`config.mk`:
```
export PLATFORM = ihp-sg13g2
export DESIGN_NAME = branch_hazard_ctrl_flat
export DESIGN_NICKNAME = d
export VERILOG_FILES = /design/src/rtl/branch_hazard_ctrl_if.sv /design/src/rtl/branch_hazard_ctrl.sv /design/src/flat_wrapper.sv
export SDC_FILE = /design/constraint.sdc
export NUM_CORES = 1
export LEC_CHECK = 0
export BUFFER_PORTS_ARGS = -buffer_cell sg13g2_buf_2
export CAP_MARGIN = 20
export CORE_MARGIN = 25
export CORE_UTILIZATION = 54
export DETAILED_ROUTE_END_ITERATION = 10
export GPL_TIMING_DRIVEN = 0
export PLACE_DENSITY = 0.91
export REMOVE_ABC_BUFFERS = 1
export SLEW_MARGIN = 20
export SYNTH_ARGS = -nofsm -noshare
export SYNTH_HDL_FRONTEND = slang
export SYNTH_SLANG_ARGS = --single-unit
export TNS_END_PERCENT = 10
```
`constraint.sdc`:
```
create_clock -name clk -period 1.2 [get_ports clk]
set_input_delay 0.24 -clock clk [delete_from_list [all_inputs] [get_ports clk]]
set_output_delay 0.24 -clock clk [all_outputs]
set_load 0.01 [all_outputs]
```
`src/rtl/branch_hazard_ctrl_if.sv`:
```
// D-stage hazard bus: decoded operand/destination info in, stall and comparator forward selects out.
interface branch_hazard_ctrl_if #(
  parameter int unsigned TNEW_W = 2
);
  logic              d_valid;
  logic [4:0]        d_rs;
  logic [4:0]        d_rt;
  logic              d_use_rs;
  logic              d_use_rt;
  logic [TNEW_W-1:0] d_tuse_rs;
  logic [TNEW_W-1:0] d_tuse_rt;
  logic [4:0]        d_waddr;
  logic [TNEW_W-1:0] d_tnew;
  logic              stall;
  logic [1:0]        fwd_rs;
  logic [1:0]        fwd_rt;

  modport master (
    output d_valid, d_rs, d_rt, d_use_rs, d_use_rt,
           d_tuse_rs, d_tuse_rt, d_waddr, d_tnew,
    input  stall, fwd_rs, fwd_rt
  );

  modport slave (
    input  d_valid, d_rs, d_rt, d_use_rs, d_use_rt,
           d_tuse_rs, d_tuse_rt, d_waddr, d_tnew,
    output stall, fwd_rs, fwd_rt
  );
endinterface

```
`src/rtl/branch_hazard_ctrl.sv`:
```
// Stall/forward scheduler for the D-stage branch comparator using an E/M/W destination scoreboard.
// Optional BRANCH_HAZARD_STALL_CNT_EN adds stall_cnt and fwd_cnt event counters.
module branch_hazard_ctrl #(
  parameter int unsigned TNEW_W = 2
) (
  input  logic                 clk,
  input  logic                 reset,
  branch_hazard_ctrl_if.slave  bus
`ifdef BRANCH_HAZARD_STALL_CNT_EN
  ,
  output logic [31:0]          stall_cnt,
  output logic [31:0]          fwd_cnt
`endif
);

  typedef struct packed {
    logic [4:0]        waddr;
    logic [TNEW_W-1:0] tnew;
  } rec_t;

  localparam int unsigned RES_W = 3;

  rec_t       e_q;
  rec_t       m_q;
  logic [4:0] w_waddr_q;  // W results are always available, so only the address is kept

  logic [RES_W-1:0] res_rs_c;
  logic [RES_W-1:0] res_rt_c;
  logic             stall_c;

  // Per-operand resolution: {stall, fwd[1:0]}; the nearest matching stage decides.
  function automatic logic [RES_W-1:0] resolve(
    input logic              req,
    input logic [4:0]        src,
    input logic [TNEW_W-1:0] tuse,
    input rec_t              e,
    input rec_t              m,
    input logic [4:0]        w
  );
    logic             ok;
    logic [RES_W-1:0] r;
    ok = req && (src != 5'd0);
    r  = '0;
    if (ok && (src == e.waddr)) begin
      r[2]   = (e.tnew > tuse);
      r[1:0] = (e.tnew == '0) ? 2'b01 : 2'b00;
    end else if (ok && (src == m.waddr)) begin
      r[2]   = (m.tnew > tuse);
      r[1:0] = (m.tnew == '0) ? 2'b10 : 2'b00;
    end else if (ok && (src == w)) begin
      r[1:0] = 2'b11;
    end
    return r;
  endfunction

  always_comb begin
    res_rs_c = resolve(bus.d_valid & bus.d_use_rs, bus.d_rs, bus.d_tuse_rs, e_q, m_q, w_waddr_q);
    res_rt_c = resolve(bus.d_valid & bus.d_use_rt, bus.d_rt, bus.d_tuse_rt, e_q, m_q, w_waddr_q);
    stall_c  = res_rs_c[2] | res_rt_c[2];
  end

  assign bus.stall  = stall_c;
  assign bus.fwd_rs = res_rs_c[1:0];
  assign bus.fwd_rt = res_rt_c[1:0];

  // Scoreboard advance; a stalled or empty D slot enters E as a bubble.
  always_ff @(posedge clk) begin
    if (reset) begin
      e_q       <= '0;
      m_q       <= '0;
      w_waddr_q <= '0;
    end else begin
      w_waddr_q <= m_q.waddr;
      m_q.waddr <= e_q.waddr;
      m_q.tnew  <= (e_q.tnew == '0) ? '0 : e_q.tnew - TNEW_W'(1);
      if (stall_c || !bus.d_valid) begin
        e_q <= '0;
      end else begin
        e_q.waddr <= bus.d_waddr;
        e_q.tnew  <= bus.d_tnew;
      end
    end
  end

`ifdef BRANCH_HAZARD_STALL_CNT_EN
  logic fwd_any_c;
  assign fwd_any_c = (res_rs_c[1:0] != 2'b00) || (res_rt_c[1:0] != 2'b00);

  // Free-running event counters, wrapping at 2^32.
  always_ff @(posedge clk) begin
    if (reset) begin
      stall_cnt <= '0;
      fwd_cnt   <= '0;
    end else begin
      if (stall_c)   stall_cnt <= stall_cnt + 32'd1;
      if (fwd_any_c) fwd_cnt   <= fwd_cnt + 32'd1;
    end
  end
`endif

endmodule

```
`src/flat_wrapper.sv`:
```
// flat-port wrapper written by rule: the top's interface ports become plain ports
module branch_hazard_ctrl_flat 
#(
  parameter int unsigned TNEW_W = 2
)
  (clk, reset, bus_d_valid, bus_d_rs, bus_d_rt, bus_d_use_rs, bus_d_use_rt, bus_d_tuse_rs, bus_d_tuse_rt, bus_d_waddr, bus_d_tnew, bus_stall, bus_fwd_rs, bus_fwd_rt);
  branch_hazard_ctrl_if #(.TNEW_W(TNEW_W)) bus_i ();
  input  logic clk;
  input  logic reset;
  input wire logic [$bits(bus_i.d_valid)-1:0] bus_d_valid;
  input wire logic [$bits(bus_i.d_rs)-1:0] bus_d_rs;
  input wire logic [$bits(bus_i.d_rt)-1:0] bus_d_rt;
  input wire logic [$bits(bus_i.d_use_rs)-1:0] bus_d_use_rs;
  input wire logic [$bits(bus_i.d_use_rt)-1:0] bus_d_use_rt;
  input wire logic [$bits(bus_i.d_tuse_rs)-1:0] bus_d_tuse_rs;
  input wire logic [$bits(bus_i.d_tuse_rt)-1:0] bus_d_tuse_rt;
  input wire logic [$bits(bus_i.d_waddr)-1:0] bus_d_waddr;
  input wire logic [$bits(bus_i.d_tnew)-1:0] bus_d_tnew;
  output wire logic [$bits(bus_i.stall)-1:0] bus_stall;
  output wire logic [$bits(bus_i.fwd_rs)-1:0] bus_fwd_rs;
  output wire logic [$bits(bus_i.fwd_rt)-1:0] bus_fwd_rt;
  assign bus_i.d_valid = bus_d_valid;
  assign bus_i.d_rs = bus_d_rs;
  assign bus_i.d_rt = bus_d_rt;
  assign bus_i.d_use_rs = bus_d_use_rs;
  assign bus_i.d_use_rt = bus_d_use_rt;
  assign bus_i.d_tuse_rs = bus_d_tuse_rs;
  assign bus_i.d_tuse_rt = bus_d_tuse_rt;
  assign bus_i.d_waddr = bus_d_waddr;
  assign bus_i.d_tnew = bus_d_tnew;
  assign bus_stall = bus_i.stall;
  assign bus_fwd_rs = bus_i.fwd_rs;
  assign bus_fwd_rt = bus_i.fwd_rt;
  branch_hazard_ctrl #(.TNEW_W(TNEW_W)) u_core (.clk(clk), .reset(reset), .bus(bus_i));
endmodule
```
`ihp-sg13g2_excerpts/config.mk`:
```
# Some lines of ihp-sg13g2/config.mk
# The design's config.mk overrides what is set with ?=.
export DONT_USE_CELLS += \
sg13g2_lgcp_1 \
sg13g2_sighold \
sg13g2_slgcp_1 \
sg13g2_dfrbp_2
export CORE_MARGIN ?= 17.5
export PLACE_DENSITY ?= 0.65
export MIN_ROUTING_LAYER    ?= Metal2
export MAX_ROUTING_LAYER    ?= Metal5
```
`ihp-sg13g2_excerpts/tech.lef`:
```
# Some lines of ihp-sg13g2/lef/sg13g2_tech.lef
LAYER Metal1
  TYPE ROUTING ;
  DIRECTION HORIZONTAL ;
  PITCH 0.42 ;
  WIDTH 0.16 ;
END Metal1
LAYER Metal2
  TYPE ROUTING ;
  DIRECTION VERTICAL ;
  PITCH 0.48 ;
  WIDTH 0.20 ;
END Metal2
LAYER Metal3
  TYPE ROUTING ;
  DIRECTION HORIZONTAL ;
  PITCH 0.42 ;
  WIDTH 0.20 ;
END Metal3
LAYER Metal4
  TYPE ROUTING ;
  DIRECTION VERTICAL ;
  PITCH 0.48 ;
  WIDTH 0.20 ;
END Metal4
LAYER Metal5
  TYPE ROUTING ;
  DIRECTION HORIZONTAL ;
  PITCH 0.42 ;
  WIDTH 0.20 ;
END Metal5
# Some lines of ihp-sg13g2/lef/sg13g2_stdcell.lef
SITE CoreSite
  CLASS CORE ;
  SIZE 0.48 BY 3.78 ;
END CoreSite
```
`ihp-sg13g2_excerpts/setRC.tcl`:
```
# Some lines of ihp-sg13g2/setRC.tcl
# kohm/um and pF/um, for estimates until the routed wires are extracted.
set_layer_rc -layer Metal2 -resistance 2.53519E-03 -capacitance 1.69121E-04
set_layer_rc -layer Metal3 -resistance 1.54329E-03 -capacitance 1.82832E-04
set_layer_rc -layer Metal4 -resistance 6.31424E-04 -capacitance 1.66454E-04
set_layer_rc -layer Metal5 -resistance 6.84051E-04 -capacitance 8.57431E-05
set_wire_rc -signal -resistance 2.07259E-03 -capacitance 1.73072E-04
set_wire_rc -clock -resistance 2.48603E-03 -capacitance 1.44812E-04
```
`ihp-sg13g2_excerpts/cells.lib`:
```
/* An excerpt, not the whole library; the values are those that the flow read. It holds, for a
   selection of cell families, the type with the most instances after synthesis of run 1. It also
   covers part of the worst setup path after synthesis of run 1. Delay tables are given for some
   arcs of that path, cut to the rows and columns near its slews and loads. Where several tables fit
   an arc's edges, the slowest sets its delay; tables that set no delay on this path are left out.
   The other tables are samples, cut to their first index points. Other cells, attributes and tables
   are omitted. */
/* ihp-sg13g2/lib/sg13g2_stdcell_typ_1p20V_25C.lib */
library (sg13g2_stdcell_typ_1p20V_25C) {
  delay_model : table_lookup;
  capacitive_load_unit (1,pf);
  leakage_power_unit : "1pW";
  time_unit : "1ns";
  voltage_unit : "1V";
  nom_temperature : 25;
  nom_voltage : 1.2;
  operating_conditions (sg13g2_stdcell_typ_1p20V_25C) {
    process : 1;
    temperature : 25;
    voltage : 1.2;
  }
  lu_table_template (TIMING_DELAY_7x7ds1) {
    variable_1 : input_net_transition;
    variable_2 : total_output_net_capacitance;
  }
  power_lut_template (passive_POWER_7x1ds1) {
    variable_1 : input_transition_time;
  }
  cell (sg13g2_a21oi_1) {
    area : 9.072;
    pin (Y) {
      direction : "output";
      function : "!((A1*A2)+B1)";
      timing () {
        related_pin : "A2";
        timing_sense : negative_unate;
        timing_type : combinational;
        cell_fall (TIMING_DELAY_7x7ds1) {
          index_1 ("0.0966, 0.174, 0.3294");
          index_2 ("0.001, 0.0234");
          values ( \
            "0.0725252, 0.175583", \
            "0.0914559, 0.207923", \
            "0.117786, 0.261257" \
          );
        }
      }
    }
    pin (A1) {
      direction : "input";
      capacitance : 0.00301392;
    }
    pin (A2) {
      direction : "input";
      capacitance : 0.00304949;
    }
    pin (B1) {
      direction : "input";
      capacitance : 0.00287829;
    }
  }
  cell (sg13g2_and2_1) {
    area : 9.072;
    cell_leakage_power : 137.61;
    pin (X) {
      direction : "output";
      function : "(A*B)";
    }
    pin (A) {
      direction : "input";
      capacitance : 0.00254256;
    }
    pin (B) {
      direction : "input";
      capacitance : 0.00253612;
    }
  }
  cell (sg13g2_and4_2) {
    area : 16.3296;
    pin (X) {
      direction : "output";
      function : "(A*B*C*D)";
      timing () {
        related_pin : "A";
        timing_sense : positive_unate;
        timing_type : combinational;
        cell_fall (TIMING_DELAY_7x7ds1) {
          index_1 ("0.0186, 0.0966");
          index_2 ("0.001, 0.0468");
          values ( \
            "0.0757996, 0.141523", \
            "0.115365, 0.182111" \
          );
        }
      }
    }
    pin (A) {
      direction : "input";
      capacitance : 0.00237367;
    }
    pin (B) {
      direction : "input";
      capacitance : 0.00249258;
    }
    pin (C) {
      direction : "input";
      capacitance : 0.00249039;
    }
    pin (D) {
      direction : "input";
      capacitance : 0.0024971;
    }
  }
  cell (sg13g2_dfrbpq_1) {
    area : 48.9888;
    cell_leakage_power : 510.516;
    pin (Q) {
      direction : "output";
      function : "IQ";
    }
    pin (CLK) {
      direction : "input";
      capacitance : 0.00276968;
      internal_power () {
        rise_power (passive_POWER_7x1ds1) {
          index_1 ("0.0186, 0.0966");
          values ( \
            "0.0110468, 0.0106605" \
          );
        }
      }
    }
    pin (D) {
      direction : "input";
      capacitance : 0.00141962;
    }
    pin (RESET_B) {
      direction : "input";
      capacitance : 0.00508666;
    }
    ff (IQ,IQN) {
      clear : "RESET_B'";
      clocked_on : "CLK";
      next_state : "D";
    }
  }
  cell (sg13g2_mux2_2) {
    area : 19.9584;
    pin (X) {
      direction : "output";
      function : "(!S*A0)+(S*A1)";
      timing () {
        related_pin : "S";
        timing_sense : negative_unate;
        timing_type : combinational;
        when : "(A0 * !A1)";
        cell_rise (TIMING_DELAY_7x7ds1) {
          index_1 ("0.0186, 0.0966");
          index_2 ("0.001, 0.0468, 0.078");
          values ( \
            "0.127595, 0.205286, 0.249364", \
            "0.161034, 0.238787, 0.282912" \
          );
        }
      }
    }
    pin (A0) {
      direction : "input";
      capacitance : 0.00277208;
    }
    pin (A1) {
      direction : "input";
      capacitance : 0.00287527;
    }
    pin (S) {
      direction : "input";
      capacitance : 0.00504218;
    }
  }
  cell (sg13g2_nand3_1) {
    area : 9.072;
    pin (Y) {
      direction : "output";
      function : "!(A*B*C)";
      timing () {
        related_pin : "A";
        timing_sense : negative_unate;
        timing_type : combinational;
        cell_fall (TIMING_DELAY_7x7ds1) {
          index_1 ("0.0186, 0.0966, 0.174");
          index_2 ("0.001, 0.0234");
          values ( \
            "0.0439296, 0.180243", \
            "0.0694206, 0.217081", \
            "0.0856332, 0.252329" \
          );
        }
      }
    }
    pin (A) {
      direction : "input";
      capacitance : 0.00287977;
    }
    pin (B) {
      direction : "input";
      capacitance : 0.00300949;
    }
    pin (C) {
      direction : "input";
      capacitance : 0.00297917;
    }
  }
  cell (sg13g2_nor2b_1) {
    area : 9.072;
    cell_leakage_power : 130.258;
    pin (Y) {
      direction : "output";
      function : "!(A+!B_N)";
    }
    pin (A) {
      direction : "input";
      capacitance : 0.00292348;
    }
    pin (B_N) {
      direction : "input";
      capacitance : 0.00226593;
    }
  }
  cell (sg13g2_nor4_1) {
    area : 10.8864;
    pin (Y) {
      direction : "output";
      function : "!(A+B+C+D)";
      timing () {
        related_pin : "A";
        timing_sense : negative_unate;
        timing_type : combinational;
        cell_rise (TIMING_DELAY_7x7ds1) {
          index_1 ("0.0186, 0.0966, 0.174");
          index_2 ("0.001, 0.0234");
          values ( \
            "0.11587, 0.382602", \
            "0.141161, 0.408673", \
            "0.158012, 0.427982" \
          );
        }
      }
    }
    pin (A) {
      direction : "input";
      capacitance : 0.00298675;
    }
    pin (B) {
      direction : "input";
      capacitance : 0.003003;
    }
    pin (C) {
      direction : "input";
      capacitance : 0.00297233;
    }
    pin (D) {
      direction : "input";
      capacitance : 0.00283259;
    }
  }
  cell (sg13g2_xor2_1) {
    area : 14.5152;
    cell_leakage_power : 184.817;
    pin (X) {
      direction : "output";
      function : "(A^B)";
    }
    pin (A) {
      direction : "input";
      capacitance : 0.00574527;
    }
    pin (B) {
      direction : "input";
      capacitance : 0.00513561;
    }
  }
}
```
The excerpt's cells in the synthesized netlist of run 1
{"lib_cell": "dfrbpq_1", "count": 19, "area_um2": 930.8}
{"lib_cell": "xor2_1", "count": 18, "area_um2": 261.3}
{"lib_cell": "nor2b_1", "count": 13, "area_um2": 117.9}
{"lib_cell": "and2_1", "count": 11, "area_um2": 99.8}
{"lib_cell": "nand3_1", "count": 5, "area_um2": 45.4}
{"lib_cell": "a21oi_1", "count": 4, "area_um2": 36.3}
{"lib_cell": "mux2_2", "count": 1, "area_um2": 20.0}
{"lib_cell": "and4_2", "count": 1, "area_um2": 16.3}
{"lib_cell": "nor4_1", "count": 1, "area_um2": 10.9}
{"lib_cell": "types not in the excerpt (18)", "count": 65, "area_um2": 694.9}
{"lib_cell": "all cells", "count": 138, "area_um2": 2233.5}

Worst setup path after synthesis of run 1, arc by arc
OpenSTA, ideal clock, no wires.
{"block": "synth_launch", "path_kind": "input port to output port", "input_arrival_ns": 0.2400}
{"lib_cell": "nor4_1", "pins": "A to Y", "edge_in_out": "fall to rise", "in_slew_ns": 0.0000, "fanout": 1, "load_pF": 0.0031, "arc_delay_ns": 0.1348, "out_arrival_ns": 0.3748}
{"lib_cell": "a21oi_1", "pins": "A2 to Y", "edge_in_out": "rise to fall", "in_slew_ns": 0.1144, "fanout": 4, "load_pF": 0.0104, "arc_delay_ns": 0.1216, "out_arrival_ns": 0.4964}
{"lib_cell": "and4_2", "pins": "A to X", "edge_in_out": "fall to fall", "in_slew_ns": 0.0878, "fanout": 3, "load_pF": 0.0128, "arc_delay_ns": 0.1281, "out_arrival_ns": 0.6246}
{"lib_cell": "mux2_2", "pins": "S to X", "edge_in_out": "fall to rise", "in_slew_ns": 0.0384, "fanout": 8, "load_pF": 0.0194, "arc_delay_ns": 0.1673, "out_arrival_ns": 0.7919}
{"lib_cell": "nand3_1", "pins": "A to Y", "edge_in_out": "rise to fall", "in_slew_ns": 0.0603, "fanout": 1, "load_pF": 0.0100, "arc_delay_ns": 0.1148, "out_arrival_ns": 0.9066}
{"block": "synth_path_end", "t_arrival_ns": 0.9066, "t_required_ns": 0.9600, "setup_slack_ns": 0.0534}

==> reports/qor.yml, run 1 <==
worst_setup_path:
  cp-start-kind: "flip-flop"
  cp.arrival_ps: 1150
  worst-path-max-fanout: 3
  worstPathRequired_ps: 960
  path_class: "flip-flop to output port"
  r2r-end: "u_core.e_q[1]$_SDFF_PP0_"
  critPathCaptureType: "output port"
  reg2reg_depth: 6
  r2r-start: "u_core.e_q[3]$_SDFF_PP0_"
  regToRegSetupSlack_ps: 30
placement:
  port_buffers: 30
  pre_cts_slack_ps: -273
  place.gp.congestion: 0.519
  placed_cells: 186
  dp.final_hpwl_um: 3850
synth:
  synth_seq_cells: 19
  synth_area_leaders: "dfrbpq_1, xor2_1, xnor2_1"
  yosysUniqueCellTypes: 27
  yosys.area.top_type_share_pct: 41.7
  synthXorXnorAreaFrac_pct: 19.5
  synthMuxAreaShare_pct: 3.33
  syn_area_um2: 2230
  synth_most_common_cell: "dfrbpq_1"
  yosys_warnings: 1
  synthSimpleGateAreaFrac_pct: 29.9
  synth_comb_area_leader: "simple AND/OR/NAND/NOR gates"
  netlist_top_cells_count: "dfrbpq_1, xor2_1, nor2b_1"
  synth_compound_area_share_pct: 3.33
  synth.avg_cell_area_um2: 16.2
  synthFlopType: "dfrbpq_1"
  seq_area_frac_synth_pct: 41.7
  synthCells: 138
  synth_top_cell_by_area: "dfrbpq_1"
clock_tree:
  worstSkewPairLatency_ps: 190
  clockBufferDepth: 2
  cts.sinks: 19
  htree_levels: 2
  cts_tree: "done"
  cts_root_buf: "buf_2"
  path_clk_slew_ps: 60
  numCtsBuffers: 5
  cts_hold_buf: 0
cells_and_area:
  nets: 225
  num-fill-cells: 177
  antenna_cells: 0
  multi_input_area_um2: 1300
  synthToLayoutAreaGrowth_pct: 25.0
  regArea_um2: 947
  layout-drive-gt1-share_pct: 27.8
  layout.cells.non_filler: 198
routing:
  firstDrtPassIters: 4
  vias_per_cell: 5.49
  drtAntennaViolNets: 0
  drc_errors: 0
  dr.max_layer_used: "Metal4"
  wl_metal2_um: 2640
  wl_metal3_um: 1900
  wl_metal4_um: 180
  wl_um: 4720
  wl_per_cell_um: 23.8
  drtIter0Drc: 68
  vias: 1088
floorplan:
  dieArea_um2: 13100
  taps: 0
  fp.dieH_um: 114
  num_rows: 16
  pin_count: 31
  core_um2: 3860
  start_util_pct: 57.8
  die_w_um: 114
timing:
  relSlewSlack_pct: 90.8
  slew_violations: 0
  hold_violations: 0
  rsz0062_at_grt: "true"
  worstMarginPinSlew_ps: 231
  finalSetupViolCount: 5
  min_period_ps: 1390
  final.period_utilization_pct: 116
  fin_skew_ps: 8.50
  fin_ws_ps: -191
  drv_fanout: 0
  max_freq_mhz: 719
hold_path:
  hp-class: "input port to flip-flop"
  hp-start: "bus_d_waddr[1]"
  holdPathStages: 3
  min_to: "u_core.e_q[3]$_SDFF_PP0_"
global_route:
  antenna_found_initial: 0
  grt_max_degree: 9
  grt.overflow.total: 0
  grt_use_total_pct: 5.15
  grt_pass1_vias: 1083
  grt_pass1_wl_um: 7140
power_and_ir_drop:
  p_total_uw: 1260
  irDropWorstVdd_uv: 4440
  p_leak_uw: 0.0816
  power_density_nw_per_um2: 450
flow_run:
  drv_cap: 0
status:
  status: "complete, but fails checks"
  failed_checks: "negative setup slack"
[power by group]
part	internal [µW]	switching, µW
clock	85.4	135
sequential	874	10.4
combinational	75.0	76.5
total	1030	222
[worst max-delay path, stage by stage (launching register included)]
cell and delay [ps]:
dfrbpq_2 210, xor2_1 110, nor3_2 90, and4_2 200, mux2_2 200, nand3_1 50, buf_2 100
[flip-flops by register name, summed over array words and instances, names as in the netlist]
signal,flops
u_core.e_q,7
u_core.w_waddr_q,5
u_core.m_q,7
[how the worst max path moves through the flow]
stage	endpoint	from	slack [ps]
4_1_cts	bus_stall	u_core.e_q[5]$_SDFF_PP0_	-190
2_1_floorplan	bus_stall	bus_d_rt[3]	50
6_report	bus_stall	u_core.e_q[3]$_SDFF_PP0_	-190
3_5_place_dp	bus_stall	bus_d_rs[1]	-270
5_1_grt	bus_stall	u_core.e_q[3]$_SDFF_PP0_	-260
3_3_place_gp	bus_stall	bus_d_rt[4]	-190
[layout make-up]
class	count	area share [%]
Tie cell	19	4.94
Clock inverter	1	0.195
Clock buffer	5	1.62
Multi-Input combinational cell	111	46.5
Sequential cell	19	33.9
Timing Repair Buffer	38	11.9
Inverter	5	0.975
[cell usage in the layout (no fill, tap or decap), types with 2 or more instances in the layout]
| master | synthesis | final |
|---|---|---|
| buf_2 | 1 | 36 |
| xnor2_1 | 12 | 12 |
| nand2b_1 | 2 | 2 |
| xor2_1 | 18 | 18 |
| buf_1 | 1 | 7 |
| nand3_1 | 5 | 5 |
| a21oi_1 | 4 | 3 |
| nand2_1 | 7 | 6 |
| nor2_1 | 9 | 8 |
| dfrbpq_2 | 0 | 9 |
| o21ai_1 | 3 | 3 |
| dfrbpq_1 | 19 | 10 |
| tiehi | 1 | 19 |
| and2_1 | 11 | 11 |
| nor3_1 | 7 | 4 |
| nor3_2 | 1 | 4 |
| mux2_1 | 3 | 3 |
| nor2b_1 | 13 | 13 |
| inv_1 | 5 | 6 |
| and4_1 | 8 | 8 |
[metrics by stage]
stage	TNS (ps)	hold slack [ps]	utilization (%)	instance area [µm²]
after floorplan	0	260	-	2350
after global placement	-744	283	67.9	2620
after detailed placement	-1380	288	68.2	2630
after CTS	-795	275	71.4	2760
after global routing	-1320	271	72.3	2790
final	-753	281	72.3	2790
[what timing repair did]
item | CTS | global route
hold endpoints to repair | 0 | 0
setup buffers | 4 | 2
setup endpoints to repair | 5 | 12
gates resized for setup | 12 | 4
pin swaps | 9 | 3
[kinds of logic (layout without fill, tap and decap cells)]
family                 after synthesis  count (layout)
AND/OR/NAND/NOR                     69              69
XOR/XNOR                            30              30
flip-flops                          19              19
AO/OA/AOI/OAI                        8               8
buffers and inverters                7              49
multiplexers                         4               4
other                                1              19
[per-layer routing]
layer | global-route usage (%) | vias to the layer above
Metal2 | 13.6 | 471
Metal5 | 0 | -
Metal3 | 7.66 | 36
Metal1 | - | 581
Metal4 | 0.111 | 0
Note: power is estimated with default switching activity, not from simulation.
==> run 2, diff against run 1 <==
--- a/config.mk
+++ b/config.mk
@@ -12,5 +12,5 @@
 export DETAILED_ROUTE_END_ITERATION = 10
 export GPL_TIMING_DRIVEN = 0
-export PLACE_DENSITY = 0.91
+export PLACE_DENSITY_LB_ADDON = 0.3
 export REMOVE_ABC_BUFFERS = 1
 export SLEW_MARGIN = 20
==> constraint.sdc (replaced) <==
create_clock -name clk -period 1.2 [get_ports clk]
set_input_delay 0.24 -clock clk [delete_from_list [all_inputs] [get_ports clk]]
set_output_delay 0.24 -clock clk [all_outputs]
set_load 0.005 [all_outputs]
==> run 2 against run 1 <==
Net effect:
- the run still ends with negative setup slack unresolved
- hold slack got worse by 13 ps
- cell area is 0.52% lower
- die area unchanged
- largest power group unchanged
==> reports/qor.yml, run 2 (same netlist as run 1, synthesis figures left out) <==
status:
  status: "complete, but fails checks"  # unchanged
  failed_checks: "negative setup slack"  # unchanged
floorplan:
  num_rows: 16  # unchanged
  die_w_um: 114  # unchanged
  core_um2: 3860  # unchanged
  pin_count: 31  # unchanged
  fp.dieH_um: 114  # unchanged
  taps: 0  # unchanged
  dieArea_um2: 13100  # unchanged
  start_util_pct: 57.8  # unchanged
timing:
  fin_ws_ps: -197  # was -191 ps
  hold_violations: 0  # unchanged
  drv_fanout: 0  # unchanged
  fin_skew_ps: 9.49  # was 8.50 ps
  slew_violations: 0  # unchanged
  worstMarginPinSlew_ps: 249  # was 231 ps
  relSlewSlack_pct: 90.1  # was 90.8%
  final.period_utilization_pct: 116  # about the same
  rsz0062_at_grt: "true"  # unchanged
  min_period_ps: 1400  # was 1390 ps
  max_freq_mhz: 716  # was 719 MHz
  finalSetupViolCount: 6  # was 5
routing:
  wl_um: 4560  # was 4720 µm
  wl_metal3_um: 1900  # about the same
  drtAntennaViolNets: 0  # unchanged
  drc_errors: 0  # unchanged
  wl_metal2_um: 2540  # was 2640 µm
  wl_metal4_um: 121  # was 180 µm
  vias_per_cell: 5.19  # was 5.49
  drtIter0Drc: 53  # was 68
  firstDrtPassIters: 4  # unchanged
  wl_per_cell_um: 23.1  # was 23.8 µm
  vias: 1022  # was 1,088
cells_and_area:
  final_common_cell: "buf_2"  # unchanged
  post-route-util_pct: 71.9  # was 72.3%
  reg_top3: "u_core.e_q x7, u_core.m_q x7, u_core.w_waddr_q x5"  # unchanged
  num-fill-cells: 197  # was 177
  multi_input_area_um2: 1280  # was 1300 µm²
  regArea_um2: 938  # was 947 µm²
  final_cell_mix: "buf_2, tiehi, xor2_1, dfrbpq_1"  # was buf_2, tiehi, xor2_1, nor2b_1, xnor2_1
  layout-drive-gt1-share_pct: 24.9  # was 27.8%
  fin_area_um2: 2780  # was 2790 µm²
  antenna_cells: 0  # unchanged
  nets: 224  # was 225
  synthToLayoutAreaGrowth_pct: 24.4  # was 25.0%
flow_run:
  drv_cap: 0  # unchanged
global_route:
  antenna_found_initial: 0  # unchanged
  grt_use_total_pct: 5.03  # was 5.15%
  grt.overflow.total: 0  # unchanged
  grt_pass1_vias: 1053  # was 1,083
  grt_pass1_wl_um: 6800  # was 7140 µm
  grt_max_degree: 9  # unchanged
worst_setup_path:
  critPathCaptureType: "output port"  # unchanged
  cp.arrival_ps: 1160  # was 1150 ps
  worst-path-max-fanout: 3  # unchanged
  worstPathRequired_ps: 960  # about the same
  path_class: "flip-flop to output port"  # unchanged
  cp-start-kind: "flip-flop"  # unchanged
placement:
  place_area_um2: 2630  # unchanged
  place.gp.congestion: 0.495  # was 0.519
  dp.final_hpwl_um: 3660  # was 3850 µm
  port_buffers: 30  # unchanged
power_and_ir_drop:
  power_density_nw_per_um2: 452  # was 450 nW/µm²
  swShare_pct: 17.9  # was 17.6%
  p_leak_uw: 0.0780  # was 0.0816 µW
  p_switching_uw: 224  # was 222 µW
  seqPwrFrac_pct: 70.2  # was 70.4%
  p_int_uw: 1030  # about the same
  irDropWorstVdd_uv: 3380  # was 4440 µV
  power_frac_comb_pct: 11.7  # was 12.1%
  pwr-share-clk_pct: 18.1  # was 17.5%
clock_tree:
  path_clk_slew_ps: 60  # about the same
  worstSkewPairLatency_ps: 200  # was 190 ps
  clockBufferDepth: 2  # unchanged
  cts.sinks: 19  # unchanged
  cts_tree: "done"  # unchanged
  cts_root_buf: "buf_2"  # unchanged
  numCtsBuffers: 5  # unchanged
  htree_levels: 2  # unchanged
  cts_hold_buf: 0  # unchanged
hold_path:
  hp-class: "input port to flip-flop"  # unchanged
## run 2: repair_timing
action / CTS / global route
setup buffers: 4 / 1
setup endpoints to repair: 5 / 12
pin swaps: 5 / 2
resized for setup: 8 / 2
gates cloned: 0 / 0
## run 2: final cells by class
cell class | count | share of cell area, %
multi-input combinational | 111 | 46.2
sequential | 19 | 33.8
timing repair buffer | 37 | 12.2
tie | 19 | 4.96
clock buffer | 5 | 1.63
inverter | 5 | 0.980
clock inverter | 1 | 0.196
## run 2: final timing paths
check | start | to | slack, ps | cells past startpoint
max reg2reg | u_core.e_q[3]$_SDFF_PP0_ | u_core.e_q[5]$_SDFF_PP0_ | 0 | 6
max | u_core.e_q[3]$_SDFF_PP0_ | bus_stall | -200 | 6
min | bus_d_waddr[2] | u_core.e_q[4]$_SDFF_PP0_ | 270 | 3
min reg2reg | u_core.e_q[0]$_SDFF_PP0_ | u_core.m_q[0]$_SDFF_PP0_ | 300 | 1
## run 2: power by group through the flow
stage / registers, µW / logic [µW] / clock network, µW
2_1_floorplan: 892 / 79.8 / 0
3_3_place_gp: 895 / 131 / 0
3_5_place_dp: 895 / 138 / 0
4_1_cts: 882 / 143 / 232
5_1_grt: 882 / 163 / 257
6_report: 882 / 147 / 227
## run 2: layer usage
metal | track usage (%) | vias to the layer above | part of all wire [%]
Metal4 | 0.111 | 0 | 2.7
Metal1 | - | 575 | -
Metal5 | 0 | - | 0
Metal2 | 13.5 | 426 | 56
Metal3 | 7.29 | 21 | 42
## run 2: worst max-delay path, stage by stage, from the launching register on
cell      delay [ps]
dfrbpq_2         210
xor2_1           110
nor3_2           110
and4_2           210
mux2_2           200
nand3_1           40
buf_2             80
## run 2: metrics by stage
step	total power, µW	cells	hold WS, ps	setup WS, ps	TNS (ps)
after global placement	1030	184	284	-192	-774
after global routing	1300	197	248	-308	-1610
after CTS	1260	196	264	-206	-780
final	1260	197	268	-197	-787
after floorplan	972	154	260	72.0	0
after detailed placement	1030	186	282	-209	-1010
==> run 3, diff against run 2 <==
--- a/config.mk
+++ b/config.mk
@@ -14,4 +14,5 @@
 export PLACE_DENSITY_LB_ADDON = 0.3
 export REMOVE_ABC_BUFFERS = 1
+export SKIP_LAST_GASP = 1
 export SLEW_MARGIN = 20
 export SYNTH_ARGS = -nofsm -noshare
==> constraint.sdc (replaced) <==
create_clock -name clk -period 1.2 [get_ports clk]
set_input_delay 0.24 -clock clk [delete_from_list [all_inputs] [get_ports clk]]
set_output_delay 0.24 -clock clk [all_outputs]
set_load 0.01 [all_outputs]
==> run 3 against run 2 <==
Net effect:
- the run still ends with negative setup slack unresolved
- register-to-register slack about the same
- flip-flop and latch count unchanged
- via count increased by 1.7%
- first-iteration DRC count decreased by 5.7%
- hold slack improved by 3.1 ps
- highest routed layer unchanged
- cell count unchanged
==> reports/qor.yml, run 3 (same netlist as run 1, synthesis figures left out) <==
status:
  status: "complete, but fails checks"  # unchanged
  failed_checks: "negative setup slack"  # unchanged
cells_and_area:
  final_common_cell: "buf_2"  # unchanged
  post-route-util_pct: 71.5  # was 71.9%
  fin_area_um2: 2760  # was 2780 µm²
  nets: 224  # unchanged
  synthToLayoutAreaGrowth_pct: 23.6  # was 24.4%
  num-fill-cells: 201  # was 197
  reg_top3: "u_core.e_q x7, u_core.m_q x7, u_core.w_waddr_q x5"  # unchanged
  layout-drive-gt1-share_pct: 24.4  # was 24.9%
  antenna_cells: 0  # unchanged
  final_cell_mix: "buf_2, tiehi, xor2_1, dfrbpq_1"  # unchanged
routing:
  wl_per_cell_um: 22.9  # was 23.1 µm
  wl_um: 4510  # was 4560 µm
  vias: 1039  # was 1,022
  firstDrtPassIters: 4  # unchanged
  drtIter0Drc: 50  # was 53
  drtAntennaViolNets: 0  # unchanged
  vias_per_cell: 5.27  # was 5.19
  drc_errors: 0  # unchanged
timing:
  min_period_ps: 1390  # was 1400 ps
  relSlewSlack_pct: 90.2  # was 90.1%
  worstMarginPinSlew_ps: 247  # was 249 ps
  fin_ws_ps: -192  # was -197 ps
  fin_skew_ps: 9.06  # was 9.49 ps
  drv_fanout: 0  # unchanged
  whs_ps: 271  # was 268 ps
  final.period_utilization_pct: 116  # about the same
  finalSetupViolCount: 5  # was 6
  slew_violations: 0  # unchanged
  max_freq_mhz: 718  # was 716 MHz
  rsz0062_at_grt: "true"  # unchanged
  hold_violations: 0  # unchanged
worst_setup_path:
  cp.arrival_ps: 1150  # was 1160 ps
  path_cells: "xor2_1 -> nor3_2 -> and4_2 -> buf_2 -> mux2_1 -> buf_2"  # was xor2_1 -> nor3_2 -> and4_2 -> mux2_2 -> nand3_1 -> buf_2
  reg2reg_depth: 6  # unchanged
  critical-path-max-stage-delay_ps: 210  # about the same
  crit_top_cell: "buf_2"
  worst-path-max-fanout: 3  # unchanged
  worstPathRequired_ps: 960  # about the same
  cpMaxStageDelayCell: "dfrbpq_2"  # unchanged
  cp-start-kind: "flip-flop"  # unchanged
  critPathCaptureType: "output port"  # unchanged
  path_class: "flip-flop to output port"  # unchanged
placement:
  place_area_um2: 2630  # unchanged
  port_buffers: 30  # unchanged
  place.gp.congestion: 0.495  # unchanged
  dp.final_hpwl_um: 3660  # unchanged
  pre_cts_slack_ps: -217  # was -209 ps
power_and_ir_drop:
  power_density_nw_per_um2: 454  # was 452 nW/µm²
  p_total_uw: 1250  # was 1260 µW
  irDropWorstVdd_uv: 3370  # was 3380 µV
  p_leak_uw: 0.0781  # was 0.0780 µW
floorplan:
  dieArea_um2: 13100  # unchanged
  start_util_pct: 57.8  # unchanged
  pin_count: 31  # unchanged
  fp.dieH_um: 114  # unchanged
  die_w_um: 114  # unchanged
  num_rows: 16  # unchanged
  taps: 0  # unchanged
  core_um2: 3860  # unchanged
clock_tree:
  path_clk_slew_ps: 60  # about the same
  cts_root_buf: "buf_2"  # unchanged
  clockBufferDepth: 2  # unchanged
  numCtsBuffers: 5  # unchanged
  worstSkewPairLatency_ps: 190  # was 200 ps
  htree_levels: 2  # unchanged
  cts_hold_buf: 0  # unchanged
  cts_tree: "done"  # unchanged
  cts.sinks: 19  # unchanged
global_route:
  grt_pass1_vias: 1044  # was 1,053
  antenna_found_initial: 0  # unchanged
  grt.overflow.total: 0  # unchanged
  grt_use_total_pct: 4.99  # was 5.03%
  grt_max_degree: 9  # unchanged
  grt_pass1_wl_um: 6750  # was 6800 µm
hold_path:
  holdPathStages: 3  # unchanged
  hp-class: "input port to flip-flop"  # unchanged
flow_run:
  drv_cap: 0  # unchanged
run 3: routing by layer:
metal   track usage [%]  vias to the layer above  wire [µm]
Metal5                0                        -          0
Metal4            0.111                        0         93
Metal3             7.20                       21       1920
Metal2             13.4                      442       2500
Metal1                -                      576          -
run 3: area by class of cell:
type / instances / area, µm² / area share [%]
clock buffers: 5 / 45.4 / 1.64
clock inverters: 1 / 5.44 / 0.197
flip-flops and latches: 19 / 938 / 34.0
inverters: 5 / 27.2 / 0.986
tie cells: 19 / 138 / 5.00
multi-input cells: 111 / 1280 / 46.4
repair buffers: 37 / 325 / 11.8
run 3: worst paths after layout:
kind | startpoint | to | slack [ps]
worst max-delay path | u_core.e_q[3]$_SDFF_PP0_ | bus_fwd_rt[0] | -190
worst max register to register | u_core.e_q[3]$_SDFF_PP0_ | u_core.e_q[5]$_SDFF_PP0_ | 10
worst min register to register | u_core.e_q[0]$_SDFF_PP0_ | u_core.m_q[0]$_SDFF_PP0_ | 300
worst min-delay path | bus_d_waddr[2] | u_core.e_q[4]$_SDFF_PP0_ | 270
run 3: stage by stage:
stage               std cells  TNS (ps)
floorplan                 154         0
global placement          184      -812
detailed placement        186     -1050
CTS                       196      -916
global route              197     -1550
finish                    197      -846
run 3: timing repair:
action                     4_1_cts  5_1_grt
setup endpoints to repair        5       12
setup buffers                    4        1
gates resized for setup          5        4
cloned                           0        0
pin swaps                        4        2
run 3: power breakdown:
group	internal [µW]	total [µW]	switching (µW)
sequential	872	882	10.1
combinational	74.0	146	71.6
clock	85.4	226	140
total	1030	1250	222
run 3: critical path: cells and delay by family, from the launching register on:
| family | cells | cell delay (ps) |
|---|---|---|
| multiplexers | 1 | 160 |
| flip-flops | 1 | 210 |
| AND/OR/NAND/NOR | 2 | 310 |
| XOR/XNOR | 1 | 110 |
| buffers and inverters | 2 | 180 |
